--- src/rtl/cordic_pkg.sv ---
// Shared CORDIC definitions: arctangent table, mode encoding, gain.
// Used by the iterative engine and the unrolled pipeline.
package cordic_pkg;

  localparam int ATAN_DEPTH = 32;
  localparam int ATAN_LUT_W = 32;

  localparam real CORDIC_GAIN = 1.6467602581;

  typedef enum logic {
    MODE_ROT = 1'b0,
    MODE_VEC = 1'b1
  } cordic_mode_e;

  // atan(2^-i) with 2^32 == 2*pi
  function automatic logic [ATAN_LUT_W-1:0] atan_lut(
    input int unsigned i
  );
    logic [ATAN_LUT_W-1:0] v;
    case (i)
      0:  v = 32'd536870912;
      1:  v = 32'd316933406;
      2:  v = 32'd167458907;
      3:  v = 32'd85004756;
      4:  v = 32'd42667331;
      5:  v = 32'd21354465;
      6:  v = 32'd10679838;
      7:  v = 32'd5340245;
      8:  v = 32'd2670163;
      9:  v = 32'd1335087;
      10: v = 32'd667544;
      11: v = 32'd333772;
      12: v = 32'd166886;
      13: v = 32'd83443;
      14: v = 32'd41722;
      15: v = 32'd20861;
      16: v = 32'd10430;
      17: v = 32'd5215;
      18: v = 32'd2608;
      19: v = 32'd1304;
      20: v = 32'd652;
      21: v = 32'd326;
      22: v = 32'd163;
      23: v = 32'd81;
      24: v = 32'd41;
      25: v = 32'd20;
      26: v = 32'd10;
      27: v = 32'd5;
      28: v = 32'd3;
      29: v = 32'd1;
      30: v = 32'd1;
      default: v = 32'd0;
    endcase
    return v;
  endfunction

endpackage

--- src/rtl/cordic_microrot.sv ---
// One combinational CORDIC micro-rotation step.
// Shared between the iterative engine and the unrolled pipeline.
module cordic_microrot
  import cordic_pkg::*;
#(
  parameter int XW  = 20,
  parameter int ZW  = 32,
  parameter int SHW = 5
) (
  input  logic signed [XW-1:0]  i_x,
  input  logic signed [XW-1:0]  i_y,
  input  logic signed [ZW-1:0]  i_z,
  input  logic        [SHW-1:0] i_shift,
  input  logic signed [ZW-1:0]  i_atan,
  input  cordic_mode_e          i_mode,
  output logic signed [XW-1:0]  o_x,
  output logic signed [XW-1:0]  o_y,
  output logic signed [ZW-1:0]  o_z
);

  logic signed [XW-1:0] w_xs;
  logic signed [XW-1:0] w_ys;
  logic                 w_ccw;

  assign w_xs = i_x >>> i_shift;
  assign w_ys = i_y >>> i_shift;

  // ccw: rotate towards z=0 (rotation) or y=0 (vectoring)
  assign w_ccw = (i_mode == MODE_VEC) ? i_y[XW-1] : ~i_z[ZW-1];

  always_comb begin
    o_x = i_x;
    o_y = i_y;
    o_z = i_z;
    if (w_ccw) begin
      o_x = i_x - w_ys;
      o_y = i_y + w_xs;
      o_z = i_z - i_atan;
    end else begin
      o_x = i_x + w_ys;
      o_y = i_y - w_xs;
      o_z = i_z + i_atan;
    end
  end

endmodule

--- src/rtl/cordic_iterative.sv ---
// Folded CORDIC engine: one micro-rotation per cycle, NITER cycles
// per operand set, valid/ready on both sides.
module cordic_iterative
  import cordic_pkg::*;
#(
  parameter int XYI     = 19,
  parameter int ANGLE_W = 32,
  parameter int NITER   = 16
) (
  input  logic                      clk,
  input  logic                      rst_n,
  input  logic                      in_valid,
  output logic                      in_ready,
  input  logic                      in_mode,
  input  logic signed [XYI:0]       x_in,
  input  logic signed [XYI:0]       y_in,
  input  logic signed [ANGLE_W-1:0] z_in,
  output logic                      out_valid,
  input  logic                      out_ready,
  output logic signed [XYI:0]       x_out,
  output logic signed [XYI:0]       y_out,
  output logic signed [ANGLE_W-1:0] z_out,
  output logic                      busy
);

  localparam int XW = XYI + 1;
  localparam int CW = $clog2(NITER + 1);

  if (NITER < 1 || NITER > XW || NITER > ATAN_DEPTH) begin : g_bad_niter
    $error("cordic_iterative: NITER out of range");
  end

  typedef enum logic [1:0] {
    S_IDLE = 2'd0,
    S_RUN  = 2'd1,
    S_DONE = 2'd2
  } state_e;

  state_e                    r_state;
  state_e                    w_state_nxt;
  logic [CW-1:0]             r_i;
  cordic_mode_e              r_mode;
  logic signed [XW-1:0]      r_x;
  logic signed [XW-1:0]      r_y;
  logic signed [ANGLE_W-1:0] r_z;

  logic                      w_accept;
  logic                      w_last;
  logic [ATAN_LUT_W-1:0]     w_atan_raw;
  logic signed [ANGLE_W-1:0] w_atan;
  logic signed [XW-1:0]      w_x_nxt;
  logic signed [XW-1:0]      w_y_nxt;
  logic signed [ANGLE_W-1:0] w_z_nxt;

  assign in_ready  = (r_state == S_IDLE);
  assign out_valid = (r_state == S_DONE);
  assign busy      = (r_state != S_IDLE);
  assign w_accept  = in_valid & in_ready;
  assign w_last    = (r_i == CW'(NITER - 1));

  always_ff @(posedge clk or negedge rst_n) begin
    if (!rst_n) r_state <= S_IDLE;
    else        r_state <= w_state_nxt;
  end

  always_comb begin
    w_state_nxt = r_state;
    unique case (r_state)
      S_IDLE:  if (in_valid)  w_state_nxt = S_RUN;
      S_RUN:   if (w_last)    w_state_nxt = S_DONE;
      S_DONE:  if (out_ready) w_state_nxt = S_IDLE;
      default: w_state_nxt = S_IDLE;
    endcase
  end

  assign w_atan_raw = atan_lut(32'(r_i));

  // table is 32-bit; rescale to the configured angle width
  if (ANGLE_W == ATAN_LUT_W) begin : g_atan_eq
    assign w_atan = w_atan_raw;
  end else if (ANGLE_W > ATAN_LUT_W) begin : g_atan_wide
    assign w_atan = {w_atan_raw, {(ANGLE_W-ATAN_LUT_W){1'b0}}};
  end else begin : g_atan_narrow
    assign w_atan = w_atan_raw[ATAN_LUT_W-1 -: ANGLE_W];
  end

  cordic_microrot #(
    .XW  (XW),
    .ZW  (ANGLE_W),
    .SHW (CW)
  ) u_microrot (
    .i_x     (r_x),
    .i_y     (r_y),
    .i_z     (r_z),
    .i_shift (r_i),
    .i_atan  (w_atan),
    .i_mode  (r_mode),
    .o_x     (w_x_nxt),
    .o_y     (w_y_nxt),
    .o_z     (w_z_nxt)
  );

  always_ff @(posedge clk or negedge rst_n) begin
    if (!rst_n) begin
      r_i    <= '0;
      r_mode <= MODE_ROT;
      r_x    <= '0;
      r_y    <= '0;
      r_z    <= '0;
    end else if (w_accept) begin
      r_i    <= '0;
      r_mode <= cordic_mode_e'(in_mode);
      r_x    <= x_in;
      r_y    <= y_in;
      r_z    <= z_in;
    end else if (r_state == S_RUN) begin
      r_i    <= r_i + 1'b1;
      r_x    <= w_x_nxt;
      r_y    <= w_y_nxt;
      r_z    <= w_z_nxt;
    end
  end

  assign x_out = r_x;
  assign y_out = r_y;
  assign z_out = r_z;

endmodule

--- config.mk ---
export PLATFORM = ihp-sg13g2
export DESIGN_NAME = cordic_iterative
export DESIGN_NICKNAME = d
export VERILOG_FILES = /design/src/rtl/cordic_pkg.sv /design/src/rtl/cordic_microrot.sv /design/src/rtl/cordic_iterative.sv
export SDC_FILE = /design/constraint.sdc
export NUM_CORES = 1
export LEC_CHECK = 0
export ABC_CLOCK_PERIOD_IN_PS = 6100
export BUFFER_PORTS_ARGS = -buffer_cell sg13g2_buf_2
export CORE_MARGIN = 22
export CORE_UTILIZATION = 37
export CTS_BUF_LIST = sg13g2_buf_8 sg13g2_buf_16
export DETAILED_ROUTE_END_ITERATION = 6
export PLACE_DENSITY = 0.59
export SYNTH_ARGS = -nofsm -noshare
export SYNTH_HDL_FRONTEND = slang
export SYNTH_SLANG_ARGS = --single-unit
--- constraint.sdc ---
create_clock -name clk -period 6.1 [get_ports clk]
set_input_delay 0.305 -clock clk [delete_from_list [all_inputs] [get_ports clk]]
set_output_delay 0.305 -clock clk [all_outputs]
set_load 0.01 [all_outputs]
==> After elaboration in Yosys (flattened, before gate mapping) <==
Memories as Yosys holds them, arrays and structs flattened.
Cells that the tools add are included.
{ "totals": {"output_inout_bits": 75, "elab_cells": 44, "n_memories": 1, "register_bits": 80, "input_bits": 77, "mem_bits_ro": 960} }
{ "op_classes": {"shifts": 2, "reduce_logical": 4, "n_addsub": 7, "eq_ne": 6, "bitwise": 2, "n_mux": 16} }
{ "mem_list": {"columns": ["memory", "depth", "word_bits", "rd", "rd_ports_with_merged_regs", "write_ports", "line", "source"], "rows": [
  ["(name not given)", 32, 30, 1, 0, 0, "cordic_pkg.sv:20", "case (i)"]
]} }
{ "op_table": {"columns": ["cell", "n"], "rows": [
  ["two-way mux 20 bit", 6],
  ["two-way mux 32 bit", 3],
  ["adder 20 bit", 2],
  [">>> shifter 20 x 5 -> 20 bit", 2],
  ["subtractor 20 bit", 2],
  ["adder 32 bit", 1],
  ["subtractor 32 bit", 1],
  ["two-way mux 5 bit", 2],
  ["two-way mux 2 bit", 3],
  ["one-hot mux 2 bit (3 select lines)", 1],
  ["adder 5 x 1 -> 5 bit (second input constant)", 1],
  ["== test 5 x 4 -> 1 bit (second input constant)", 1],
  ["!= test 2 bit (second input constant)", 2],
  ["nonzero test 2 bit", 2],
  ["AND reduction 3 bit", 1],
  ["== test 2 x 1 -> 1 bit (second input constant)", 1],
  ["== test 2 bit (second input constant)", 1],
  ["logical NOT 2 bit", 1],
  ["!= test 2 x 1 -> 1 bit (second input constant)", 1],
  ["AND 1 bit", 1],
  ["two-way mux 1 bit", 1],
  ["NOT 1 bit", 1]
]} }

==> Depth between registers and ports, before layout <==
Gate-level depths: netlist of the first run.
{ "depth": {"depth_word": 5, "depth_mapped": 31, "depth_no_buf": 21} }

==> Modules after synthesis <==
From an unflattened synthesis of the first run, not the netlist that was laid out.
{ "hier_totals": {"cells_unflattened": 1915, "area_unflattened_um2": 24698.9} }
{ "by_module_without_submodules": {"columns": ["mod", "seq_area_each_um2", "cells_each", "area_each_um2", "n_inst"], "rows": [
  ["cordic_microrot", 0.0, 1408, 16412.0, 1],
  ["cordic_iterative", 3919.1, 507, 8287.0, 1]
]} }

==> Worst setup path after synthesis of the first run <==
OpenSTA, ideal clock, no wires.
{ "synth_path": {"path_type": "reg-to-reg", "startpoint": "register r_i[1]", "endpoint": "register r_y[19], in the netlist y_out[19]", "setup_slack_ps": 2378, "t_arrival_ps": 3588, "synth_period_minus_slack_ps": 3722, "setup_time_ps": 134, "stages_incl_launch_ff": 30, "path_buffers": 8, "required_ps": 5966, "path_cell_list": "dfrbpq_1 -> buf_16 -> buf_16 -> nor4_1 -> mux2_1 -> a221oi_1 -> buf_4 -> and2_2 -> buf_8 -> nand3_1 -> and2_1 -> or3_1 -> buf_1 -> nor4_1 -> nor4_2 -> a221oi_1 -> a221oi_1 -> or3_1 -> buf_4 -> a221oi_1 -> or3_1 -> and4_1 -> buf_4 -> a221oi_1 -> o21ai_1 -> a21o_2 -> buf_8 -> o21ai_1 -> mux2_1 -> nor4_2"} }
{ "synth_between": {"elab_chain_cells": 5, "word_cells_on_any_way": 6, "cone_classes": "add/sub: 2; shift: 1; mux: 3"} }
{ "synth_lines": {"columns": ["item", "line", "source"], "rows": [
  ["start: declaration", "cordic_iterative.sv:41", "logic [CW-1:0] r_i;"],
  ["start signal: assignment", "cordic_iterative.sv:117", "r_i <= r_i + 1'b1;"],
  [">>> shifter 20 x 5 -> 20 bit *", "cordic_microrot.sv:25", "assign w_xs = i_x >>> i_shift;"],
  ["subtractor 20 bit / adder 20 bit (equally long branches)", "cordic_microrot.sv:41, cordic_microrot.sv:37", null],
  ["two-way mux 20 bit *", "cordic_microrot.sv:35", "if (w_ccw) begin"],
  ["two-way mux 20 bit *", "cordic_iterative.sv:116", "end else if (r_state == S_RUN) begin"],
  ["two-way mux 20 bit *", "cordic_iterative.sv:110", "end else if (w_accept) begin"],
  ["end signal: assignment", "cordic_iterative.sv:114", "r_y <= y_in;"],
  ["end signal: assignment", "cordic_iterative.sv:119", "r_y <= w_y_nxt;"],
  ["end: declaration", "cordic_iterative.sv:44", "logic signed [XW-1:0] r_y;"]
]} }
Mark *: on every way between the ends. The rest lies on a longest branch, timed or not. The select of a mux whose other input is x is not followed.
A chain may end at the register's enable or synchronous reset.

==> Worst setup path in the final report of the first run <==
{ "layout_path": {"startpoint": "register r_i[1]", "endpoint": "register r_x[18], in the netlist x_out[18]"} }
{ "layout_between": {"elab_chain_cells": 5, "word_cells_on_any_way": 6, "cone_classes": "add/sub: 2; shift: 1; mux: 3"} }
{ "layout_lines": {"columns": ["item", "line", "source"], "rows": [
  [">>> shifter 20 x 5 -> 20 bit *", "cordic_microrot.sv:26", "assign w_ys = i_y >>> i_shift;"],
  ["adder 20 bit / subtractor 20 bit (equally long branches)", "cordic_microrot.sv:40, cordic_microrot.sv:36", null],
  ["two-way mux 20 bit *", "cordic_microrot.sv:35", null],
  ["two-way mux 20 bit *", "cordic_iterative.sv:116", null],
  ["two-way mux 20 bit *", "cordic_iterative.sv:110", null],
  ["end signal: assignment", "cordic_iterative.sv:113", "r_x <= x_in;"],
  ["end signal: assignment", "cordic_iterative.sv:118", "r_x <= w_x_nxt;"],
  ["end: declaration", "cordic_iterative.sv:43", "logic signed [XW-1:0] r_x;"]
]} }
Marked as above.

==> results of run 1 <==
## critical path: stages, from the launching register on
cell             delay [ns]
sg13g2_dfrbpq_1        0.23
sg13g2_buf_1           0.17
sg13g2_buf_1           0.25
sg13g2_buf_1           0.26
sg13g2_buf_1           0.27
sg13g2_mux4_1          0.29
sg13g2_mux2_1          0.14
sg13g2_a221oi_1        0.27
sg13g2_nor2b_2         0.21
sg13g2_nand4_1         0.48
sg13g2_xnor2_1         0.17
sg13g2_a21o_1          0.17
sg13g2_a221oi_1        0.08
sg13g2_a22oi_1         0.14
sg13g2_a22oi_1         0.12
sg13g2_nor4_2          0.27
sg13g2_o21ai_1         0.15
sg13g2_nand4_1         0.11
sg13g2_nand4_1         0.16
sg13g2_nand2_2         0.08
sg13g2_nand3_1         0.11
sg13g2_a21oi_2         0.12
sg13g2_nor2b_2         0.14
sg13g2_nor3_2          0.05
sg13g2_a22oi_1         0.09
sg13g2_nor2b_2         0.11
## area by class of cell
cell class,instances,area share (%)
Clock buffer,17,3.011
Inverter,85,1.874
Multi-Input combinational cell,1529,68.00
Sequential cell,80,15.75
Timing Repair Buffer,352,11.37
## state kept, by name, summed over array words and instances, names as in the netlist
name	flops
r_i	5
r_mode	1
r_state	2
x_out	20
y_out	20
z_out	32
## per-stage QoR
stage / util (%) / instance area, µm² / hold WS (ns)
floorplan: - / 24290 / 0.3579
global placement: 37.25 / 24140 / 0.3516
detailed placement: 37.25 / 24140 / 0.3545
CTS: 38.41 / 24890 / 0.1002
global route: 38.41 / 24890 / 0.08165
finish: 38.41 / 24890 / 0.1437
## how the worst min path moves through the flow
stage                    from         to  cells after the start
finish                z_in[5]   z_out[5]                      3
global route          z_in[5]   z_out[5]                      3
CTS                  x_in[17]  x_out[17]                      3
detailed placement   y_out[9]   y_out[9]                      2
global placement     y_out[9]   y_out[9]                      2
floorplan           z_out[22]  z_out[22]                      2
## per-layer routing
layer	share of wire (%)	wire length, µm	vias to the layer above	global-route usage [%]
Metal3	46	30900	635	15.99
Metal1	-	-	7110	-
Metal4	6.2	4164	51	0.5596
Metal5	1.0	691	-	0.2596
Metal2	46	30880	6672	21.70
## kinds of logic (layout without fill, tap and decap cells)
kind of cell	after synthesis	after routing	share of synthesized area, %
muxes	109	109	11.84
buffers and inverters	355	454	14.19
xor gates and xnor gates	121	121	7.231
DFF	80	80	16.14
and+or+nand+nor	775	775	28.25
AOI/OAI and AO/OA	524	524	22.34
## cells in the final DEF (no fill, tap or decap), types with 22 or more instances in the layout
| cell type | count |
|---|---|
| sg13g2_xor2_1 | 41 |
| sg13g2_a21o_1 | 37 |
| sg13g2_nor2_1 | 194 |
| sg13g2_nor2b_1 | 32 |
| sg13g2_o21ai_1 | 225 |
| sg13g2_nand4_1 | 22 |
| sg13g2_or2_1 | 28 |
| sg13g2_buf_1 | 201 |
| sg13g2_mux4_1 | 45 |
| sg13g2_nor3_1 | 52 |
| sg13g2_a221oi_1 | 80 |
| sg13g2_a22oi_1 | 43 |
| sg13g2_dfrbpq_1 | 80 |
| sg13g2_buf_2 | 151 |
| sg13g2_mux2_1 | 64 |
| sg13g2_and2_1 | 80 |
| sg13g2_xnor2_1 | 80 |
| sg13g2_inv_1 | 83 |
| sg13g2_nand2b_1 | 47 |
| sg13g2_nand3_1 | 64 |
| sg13g2_a21oi_1 | 134 |
| sg13g2_nand2_1 | 159 |
==> results.yml, run 1 <==
outcome:
  outcome: "finished with violations"
  failed_checks: "fanout limit"
hold_path:
  min_path_type: "in -> reg"
floorplan:
  tapCellCount: 0
  die_height_um: 300.2
  design.core.area_mm2: 0.06479
  die_w_um: 300.2
  starting_density_of_the_core_pct: 37.49
  pin_count: 152
  design.die.area_mm2: 0.09013
  rows: 67
setup_path:
  cp-startpoint: "r_i[1]"
  rrSetupSlack_ns: 1.35
  arrival_time_of_the_worst_setup_path_ns: 4.94
  timing.rr.start: "r_i[1]"
  required_arrival_time_at_the_worst_endpoint_ns: 6.30
  timing.setup.critical_path_class: "reg -> reg"
  critical_path_endpoint: "x_out[18]"
  critPathMaxFanout: 8
  worstReg2RegEnd: "x_out[18]"
  reg2reg_depth: 25
  crit_path_start_kind: "flip-flop"
  end_kind: "flip-flop"
logic_synthesis:
  ys_types: 42
  synthMostInstantiatedCell: "sg13g2_o21ai_1"
  yosys_register_bits: 80
  synth.yosys.warnings: 1
  synth_top_cell_by_area: "sg13g2_dfrbpq_1"
  post_synthesis_instance_total: 1964
  post-synth-top-area-fraction_pct: 16.14
  mappedNetlistNets: 2041
  synth.area.top_cells: "sg13g2_dfrbpq_1 16%, sg13g2_o21ai_1 8.4%, sg13g2_mux4_1 7.1%"
  ys_dominant_reg_cell: "sg13g2_dfrbpq_1"
  synth.top_cells.by_count: "225 x sg13g2_o21ai_1, 194 x sg13g2_nor2_1, 159 x sg13g2_nand2_1"
  synth.avg_cell_area_um2: 12.37
  seq_area_frac_synth_pct: 16.14
  mappedNetlistArea_mm2: 0.02429
timing:
  unrepaired_setup_endpoints_after_global_routing: "false"
  slew_violations: 0
  setup_total_negative_slack_ns: 0
  drv_fanout: 1
  setup_violations: 0
  fmax_ghz: 0.2107
  final-hold-violation-count: 0
  final.setup_skew_ns: 0.01412
  tightestPinTransition_ns: 0.6718
  layout_setup_ws_ns: 1.353
  post-route-period-util_pct: 77.82
  slew_headroom_pct: 73.21
  timing.final.crit_period_ns: 4.747
route:
  drt_iter0_markers: 988
  sum_of_routed_wire_length_over_all_layers_um: 66640
  vias_per_cell: 7.013
  drt-wirelength-per-cell_um: 32.30
  final_antenna_net_count: 0
  vias: 14470
  dr.pass1.iters: 5
  post_route_drc: 0
cts:
  h_tree_level_count: 4
  cts_post_setup_buffers_inserted: 0
  post_cts_hold_buffer_count: 0
  post_cts_resize_count: 0
  tritoncts: "done"
  worst_setup_hold_path_clk_slew_ns: 0.03
  cts_root_buffer: "sg13g2_buf_8"
  cts-root-to-sink-buffers: 2
  clock_latency_ns: 0.32
  cts_buffers: 17
  clock_sink_count: 80
placement:
  place_inst: 2046
  place_congestion: 0.5664
  io_buffers: 151
  dpl_worst_slack_ns: 1.477
  hpwl_um: 54690
layout:
  layout.filler_cells: 4344
  final_non_filler_cells: 2063
  fin_nets: 2142
  sequential_cell_area_mm2: 0.003919
  antenna_cells: 0
  syn_to_final_growth_pct: 2.458
  layout-drive-gt1-share_pct: 9.840
  multi_input_comb_area_mm2: 0.01692
grt:
  pin_count_of_the_biggest_net_entering_global_routing: 17
  grt_residual_overflow: 0
  groute.usage.overall_pct: 9.483
  grt_pass1_wl_um: 99720
  grt_antenna_before_repair: 0
  grt_pass1_vias: 14210
job:
  max-cap-violations: 0
Power of run 1 is left out: the tool's default activity adds up to more than one toggle a clock period on the data nets, which glitch-free logic cannot reach.
==> inputs of run 2 (changes only) <==
--- a/config.mk
+++ b/config.mk
@@ -5,13 +5,14 @@
 export SDC_FILE = /design/constraint.sdc
 export NUM_CORES = 1
 export LEC_CHECK = 0
-export ABC_CLOCK_PERIOD_IN_PS = 6100
+export ABC_AREA = 1
+export ABC_CLOCK_PERIOD_IN_PS = 4900
 export BUFFER_PORTS_ARGS = -buffer_cell sg13g2_buf_2
 export CORE_MARGIN = 22
 export CORE_UTILIZATION = 37
 export CTS_BUF_LIST = sg13g2_buf_8 sg13g2_buf_16
 export DETAILED_ROUTE_END_ITERATION = 6
-export PLACE_DENSITY = 0.59
+export PLACE_DENSITY = 0.61
 export SYNTH_ARGS = -nofsm -noshare
 export SYNTH_HDL_FRONTEND = slang
 export SYNTH_SLANG_ARGS = --single-unit
==> constraint.sdc (replaced) <==
create_clock -name clk -period 4.9 [get_ports clk]
set_input_delay 0.245 -clock clk [delete_from_list [all_inputs] [get_ports clk]]
set_output_delay 0.245 -clock clk [all_outputs]
set_load 0.01 [all_outputs]
==> results.yml, run 2 <==
outcome:
  outcome: "finished with violations"
  failed_checks: "fanout limit"
setup_path:
  reg2reg_depth: 41
  timing.setup.critical_path_class: "reg -> reg"
  arrival_time_of_the_worst_setup_path_ns: 4.17
  crit_path_start_kind: "flip-flop"
  worstReg2RegEnd: "z_out[31]"
  rrSetupSlack_ns: 0.92
  end_kind: "flip-flop"
  required_arrival_time_at_the_worst_endpoint_ns: 5.09
  timing.critical_path.mode_cell: "sg13g2_nand2_2"
  cpLargestDelayFamily: "simple AND/OR/NAND/NOR gates"
  cp.buffers_inverters: 3
  crit_path_top_delay_cell: "sg13g2_dfrbpq_1"
  timing.rr.start: "r_i[2]"
  critPathMaxFanout: 8
  cp_slowest_stage_delay_ns: 0.31
logic_synthesis:
  synth_top_cell_by_area: "sg13g2_dfrbpq_1"
  seq_area_frac_synth_pct: 22.03
  mappedNetlistArea_mm2: 0.01779
  mappedNetlistNets: 1691
  synth.area.top_cells: "sg13g2_dfrbpq_1 22%, sg13g2_nand2_1 16%, sg13g2_o21ai_1 9.5%"
  yosys_register_bits: 80
  synth.avg_cell_area_um2: 11.02
  post_synthesis_instance_total: 1614
  ys_dominant_reg_cell: "sg13g2_dfrbpq_1"
  post-synth-top-area-fraction_pct: 22.03
  synthMostInstantiatedCell: "sg13g2_nand2_1"
  synth.yosys.warnings: 1
  synth.top_cells.by_count: "387 x sg13g2_nand2_1, 187 x sg13g2_o21ai_1, 160 x sg13g2_inv_1"
  ys_types: 38
hold_path:
  min_path_type: "in -> reg"
  min_delay_worst_endpoint: "r_state[1]"
  holdPathStages: 3
  min_from: "out_ready"
timing:
  unrepaired_setup_endpoints_after_global_routing: "false"
  slew_headroom_pct: 82.53
  setup_violations: 0
  timing.final.crit_period_ns: 3.978
  setup_total_negative_slack_ns: 0
  tightestPinTransition_ns: 0.4381
  fmax_ghz: 0.2514
  final-hold-violation-count: 0
  layout_setup_ws_ns: 0.9219
  slew_violations: 0
  post-route-period-util_pct: 81.19
  drv_fanout: 1
  final.setup_skew_ns: 0.01282
placement:
  hpwl_um: 38890
  placedInstanceArea_mm2: 0.01869
  io_buffers: 151
  dpl_worst_slack_ns: 0.9211
  place_congestion: 0.5374
floorplan:
  die_height_um: 263.3
  starting_density_of_the_core_pct: 37.72
  design.core.area_mm2: 0.04716
  die_w_um: 263.3
  tapCellCount: 0
  rows: 57
  design.die.area_mm2: 0.06931
  pin_count: 152
route:
  post_route_drc: 0
  vias: 10900
  dr.pass1.iters: 5
  drt-wirelength-per-cell_um: 25.60
  final_antenna_net_count: 0
  vias_per_cell: 5.990
  sum_of_routed_wire_length_over_all_layers_um: 46590
  drt_iter0_markers: 565
cts:
  post_cts_resize_count: 0
  cts_post_setup_buffers_inserted: 0
  clock_sink_count: 80
  clock_latency_ns: 0.31
  h_tree_level_count: 4
  cts-root-to-sink-buffers: 2
  worst_setup_hold_path_clk_slew_ns: 0.03
  cts_buffers: 17
  tritoncts: "done"
  cts_root_buffer: "sg13g2_buf_8"
  post_cts_hold_buffer_count: 0
layout:
  finish.utilization_pct: 41.23
  finish.instance_area_mm2: 0.01944
  layout_common_cells: "387 x sg13g2_nand2_1, 187 x sg13g2_o21ai_1, 160 x sg13g2_inv_1, 159 x sg13g2_nor2_1, 151 x sg13g2_buf_2"
  syn_to_final_growth_pct: 9.302
  antenna_cells: 0
  multi_input_comb_area_mm2: 0.01165
  layout-drive-gt1-share_pct: 13.68
  layout.filler_cells: 3197
  sequential_cell_area_mm2: 0.003919
  largest_register_ff_count: 32
  layout.cells.most_common: "sg13g2_nand2_1"
  fin_nets: 1899
grt:
  grt_pass1_wl_um: 71060
  grt_residual_overflow: 0
  grt_antenna_before_repair: 0
  grt_pass1_vias: 10910
  groute.usage.overall_pct: 8.796
  pin_count_of_the_biggest_net_entering_global_routing: 17
job:
  max-cap-violations: 0
## run 2: changes by cell type after synthesis, moves of 38 or more
cell / before / now
sg13g2_buf_2: 61 / 1
sg13g2_mux4_1: 45 / 0
sg13g2_buf_1: 143 / 28
sg13g2_nand2_1: 159 / 387
sg13g2_o21ai_1: 225 / 187
sg13g2_inv_1: 83 / 160
sg13g2_nand3_1: 64 / 110
sg13g2_nand2_2: 5 / 52
sg13g2_and2_1: 80 / 7
sg13g2_nor3_1: 52 / 9
sg13g2_mux2_1: 64 / 5
sg13g2_a221oi_1: 80 / 6
## run 2: cell families after synthesis
| family | count (synthesis) | synth area share (%) |
|---|---|---|
| simple gates | 845 | 38.77 |
| compound gates | 359 | 19.33 |
| buf+inv | 241 | 12.47 |
| xor+xnor | 83 | 6.773 |
| flops | 80 | 22.03 |
| mux | 6 | 0.6223 |
## run 2: final cells by class
type | count | share of cell area (%)
flip-flops and latches | 80 | 20.16
clock buffers | 17 | 3.854
multi-input cells | 1293 | 59.93
repair buffers | 262 | 11.19
inverters | 168 | 4.871
## run 2: tightest hold or removal path, stage by stage
cell	delay (ns)
sg13g2_buf_2	0.05
sg13g2_nand2b_1	0.06
sg13g2_nand2_1	0.04
## run 2: worst max-delay path by stage
stage	startpoint	end	depth (start not counted)
global placement	r_i[2]	z_out[31]	41
detailed placement	r_i[2]	z_out[31]	41
CTS	r_i[2]	z_out[31]	41
floorplan	r_i[4]	z_out[30]	44
global route	r_i[2]	z_out[31]	41
finish	r_i[2]	z_out[31]	41
## run 2: metrics by stage
| step | instances | hold slack [ns] |
|---|---|---|
| 6_report | 1820 | 0.1328 |
| 5_1_grt | 1820 | 0.09679 |
| 4_1_cts | 1820 | 0.1063 |
| 3_5_place_dp | 1803 | 0.3254 |
| 3_3_place_gp | 1803 | 0.3213 |
| 2_1_floorplan | 1614 | 0.3107 |
## run 2: routing by layer
metal	track usage [%]	up-vias	wire, µm
Metal1	-	5699	-
Metal5	0	-	25
Metal4	0.2133	4	2006
Metal2	19.45	4867	21550
Metal3	15.86	332	23010
Power of run 2 is left out for the same reason.
==> inputs of run 3 (changes only) <==
--- a/config.mk
+++ b/config.mk
@@ -5,8 +5,8 @@
 export SDC_FILE = /design/constraint.sdc
 export NUM_CORES = 1
 export LEC_CHECK = 0
-export ABC_AREA = 1
-export ABC_CLOCK_PERIOD_IN_PS = 4900
+export ABC_AREA = 0
+export ABC_CLOCK_PERIOD_IN_PS = 3600
 export BUFFER_PORTS_ARGS = -buffer_cell sg13g2_buf_2
 export CORE_MARGIN = 22
 export CORE_UTILIZATION = 37
==> constraint.sdc (replaced) <==
create_clock -name clk -period 3.6 [get_ports clk]
set_input_delay 0.18 -clock clk [delete_from_list [all_inputs] [get_ports clk]]
set_output_delay 0.18 -clock clk [all_outputs]
set_load 0.01 [all_outputs]
==> results.yml, run 3 (synthesis gave the netlist of run 1 again) <==
floorplan:
  starting_density_of_the_core_pct: 37.49
  design.die.area_mm2: 0.09013
  pin_count: 152
  design.core.area_mm2: 0.06479
  die_height_um: 300.2
  die_w_um: 300.2
  tapCellCount: 0
  rows: 67
placement:
  io_buffers: 151
  place_inst: 2435
  dpl_worst_slack_ns: -0.2289
  hpwl_um: 58950
  place_congestion: 0.5522
outcome:
  failed_checks: "fanout limit, setup timing"
  outcome: "finished with violations"
timing:
  final.setup_skew_ns: 0.005293
  timing.final.crit_period_ns: 3.849
  fmax_ghz: 0.2598
  slew_headroom_pct: 75.96
  setup_violations: 7
  unrepaired_setup_endpoints_after_global_routing: "true"
  drv_fanout: 1
  tightestPinTransition_ns: 0.6027
  post-route-period-util_pct: 106.9
  setup_total_negative_slack_ns: -0.9446
  layout_setup_ws_ns: -0.2487
  slew_violations: 0
  final-hold-violation-count: 0
cts:
  cts-root-to-sink-buffers: 2
  clock_sink_count: 80
  h_tree_level_count: 4
  cts_buffers: 17
  worst_setup_hold_path_clk_slew_ns: 0.03
  cts_root_buffer: "sg13g2_buf_8"
  clock_latency_ns: 0.31
  tritoncts: "done"
hold_path:
  min_path_type: "in -> reg"
setup_path:
  crit_path_start_kind: "flip-flop"
  timing.setup.critical_path_class: "reg -> reg"
  critPathMaxFanout: 7
  crit_path_top_delay_cell: "sg13g2_dfrbpq_2"
  timing.critical_path.mode_cell: "sg13g2_buf_1"
  end_kind: "flip-flop"
  cp_slowest_stage_delay_ns: 0.22
  rrSetupSlack_ns: -0.25
  arrival_time_of_the_worst_setup_path_ns: 4.04
  required_arrival_time_at_the_worst_endpoint_ns: 3.79
layout:
  final_non_filler_cells: 2593
  multi_input_comb_area_mm2: 0.01718
  antenna_cells: 0
  layout.filler_cells: 4155
  layout_common_cells: "593 x sg13g2_buf_1, 238 x sg13g2_buf_2, 225 x sg13g2_o21ai_1, 185 x sg13g2_nor2_1, 152 x sg13g2_nand2_1"
  fin_nets: 2672
  layout.cells.most_common: "sg13g2_buf_1"
  sequential_cell_area_mm2: 0.003928
  largest_register_ff_count: 32
  layout-drive-gt1-share_pct: 14.81
  syn_to_final_growth_pct: 23.01
  finish.utilization_pct: 46.11
grt:
  pin_count_of_the_biggest_net_entering_global_routing: 17
  grt_pass1_vias: 15930
  groute.usage.overall_pct: 10.44
  grt_pass1_wl_um: 110400
  grt_residual_overflow: 0
  grt_antenna_before_repair: 0
job:
  max-cap-violations: 0
route:
  dr.pass1.iters: 5
  sum_of_routed_wire_length_over_all_layers_um: 73780
  drt_iter0_markers: 1209
  vias: 16600
  vias_per_cell: 6.401
  final_antenna_net_count: 0
  post_route_drc: 0
  drt-wirelength-per-cell_um: 28.45
run 3: worst paths after layout:
| check | from | endpoint | cells after the start |
|---|---|---|---|
| setup / recovery | r_i[3] | y_out[7] | 37 |
| hold / removal | x_in[0] | x_out[0] | 3 |
| setup reg to reg | r_i[3] | y_out[7] | 37 |
| hold reg to reg | r_mode | r_mode | 1 |
| max in group asynchronous | rst_n | z_out[4] | 4 |
| min in group asynchronous | rst_n | y_out[6] | 1 |
run 3: what timing repair did:
item | 4_1_cts | 5_1_grt
pin swaps | 58 | 134
hold buffers | 16 | 3
setup endpoints to repair | 13 | 33
endpoints found under the hold margin | 16 | 3
resized for setup | 39 | 94
setup buffers | 51 | 85
run 3: layer usage:
layer / vias to the layer above / global-route usage [%] / wire length (µm)
Metal3: 740 / 17.07 / 33140
Metal2: 7648 / 24.96 / 35760
Metal5: - / 0.1107 / 352
Metal4: 29 / 0.4592 / 4519
Metal1: 8181 / - / -
run 3: per-stage QoR:
stage                     cell area (µm²)  hold WS [ns]
after detailed placement            27290        0.3446
final                               29880       0.03549
after CTS                           28860      0.001122
after global placement              27290        0.3422
after floorplan                     24310        0.2756
after global routing                29880      0.001961
run 3: area by class of cell:
cell class,instances,share of cell area (%)
flip-flops and latches,80,13.15
repair buffers,882,25.27
clock buffers,17,2.508
inverters,85,1.567
multi-input cells,1529,57.50
run 3: critical path: cells and delay by family (launching register included):
| kind | cells | cell delay, ns |
|---|---|---|
| flops | 1 | 0.22 |
| simple gates | 9 | 1.06 |
| xor+xnor | 2 | 0.29 |
| compound gates | 3 | 0.41 |
| mux | 1 | 0.19 |
| buf+inv | 22 | 1.55 |
Power of run 3 is left out for the same reason.
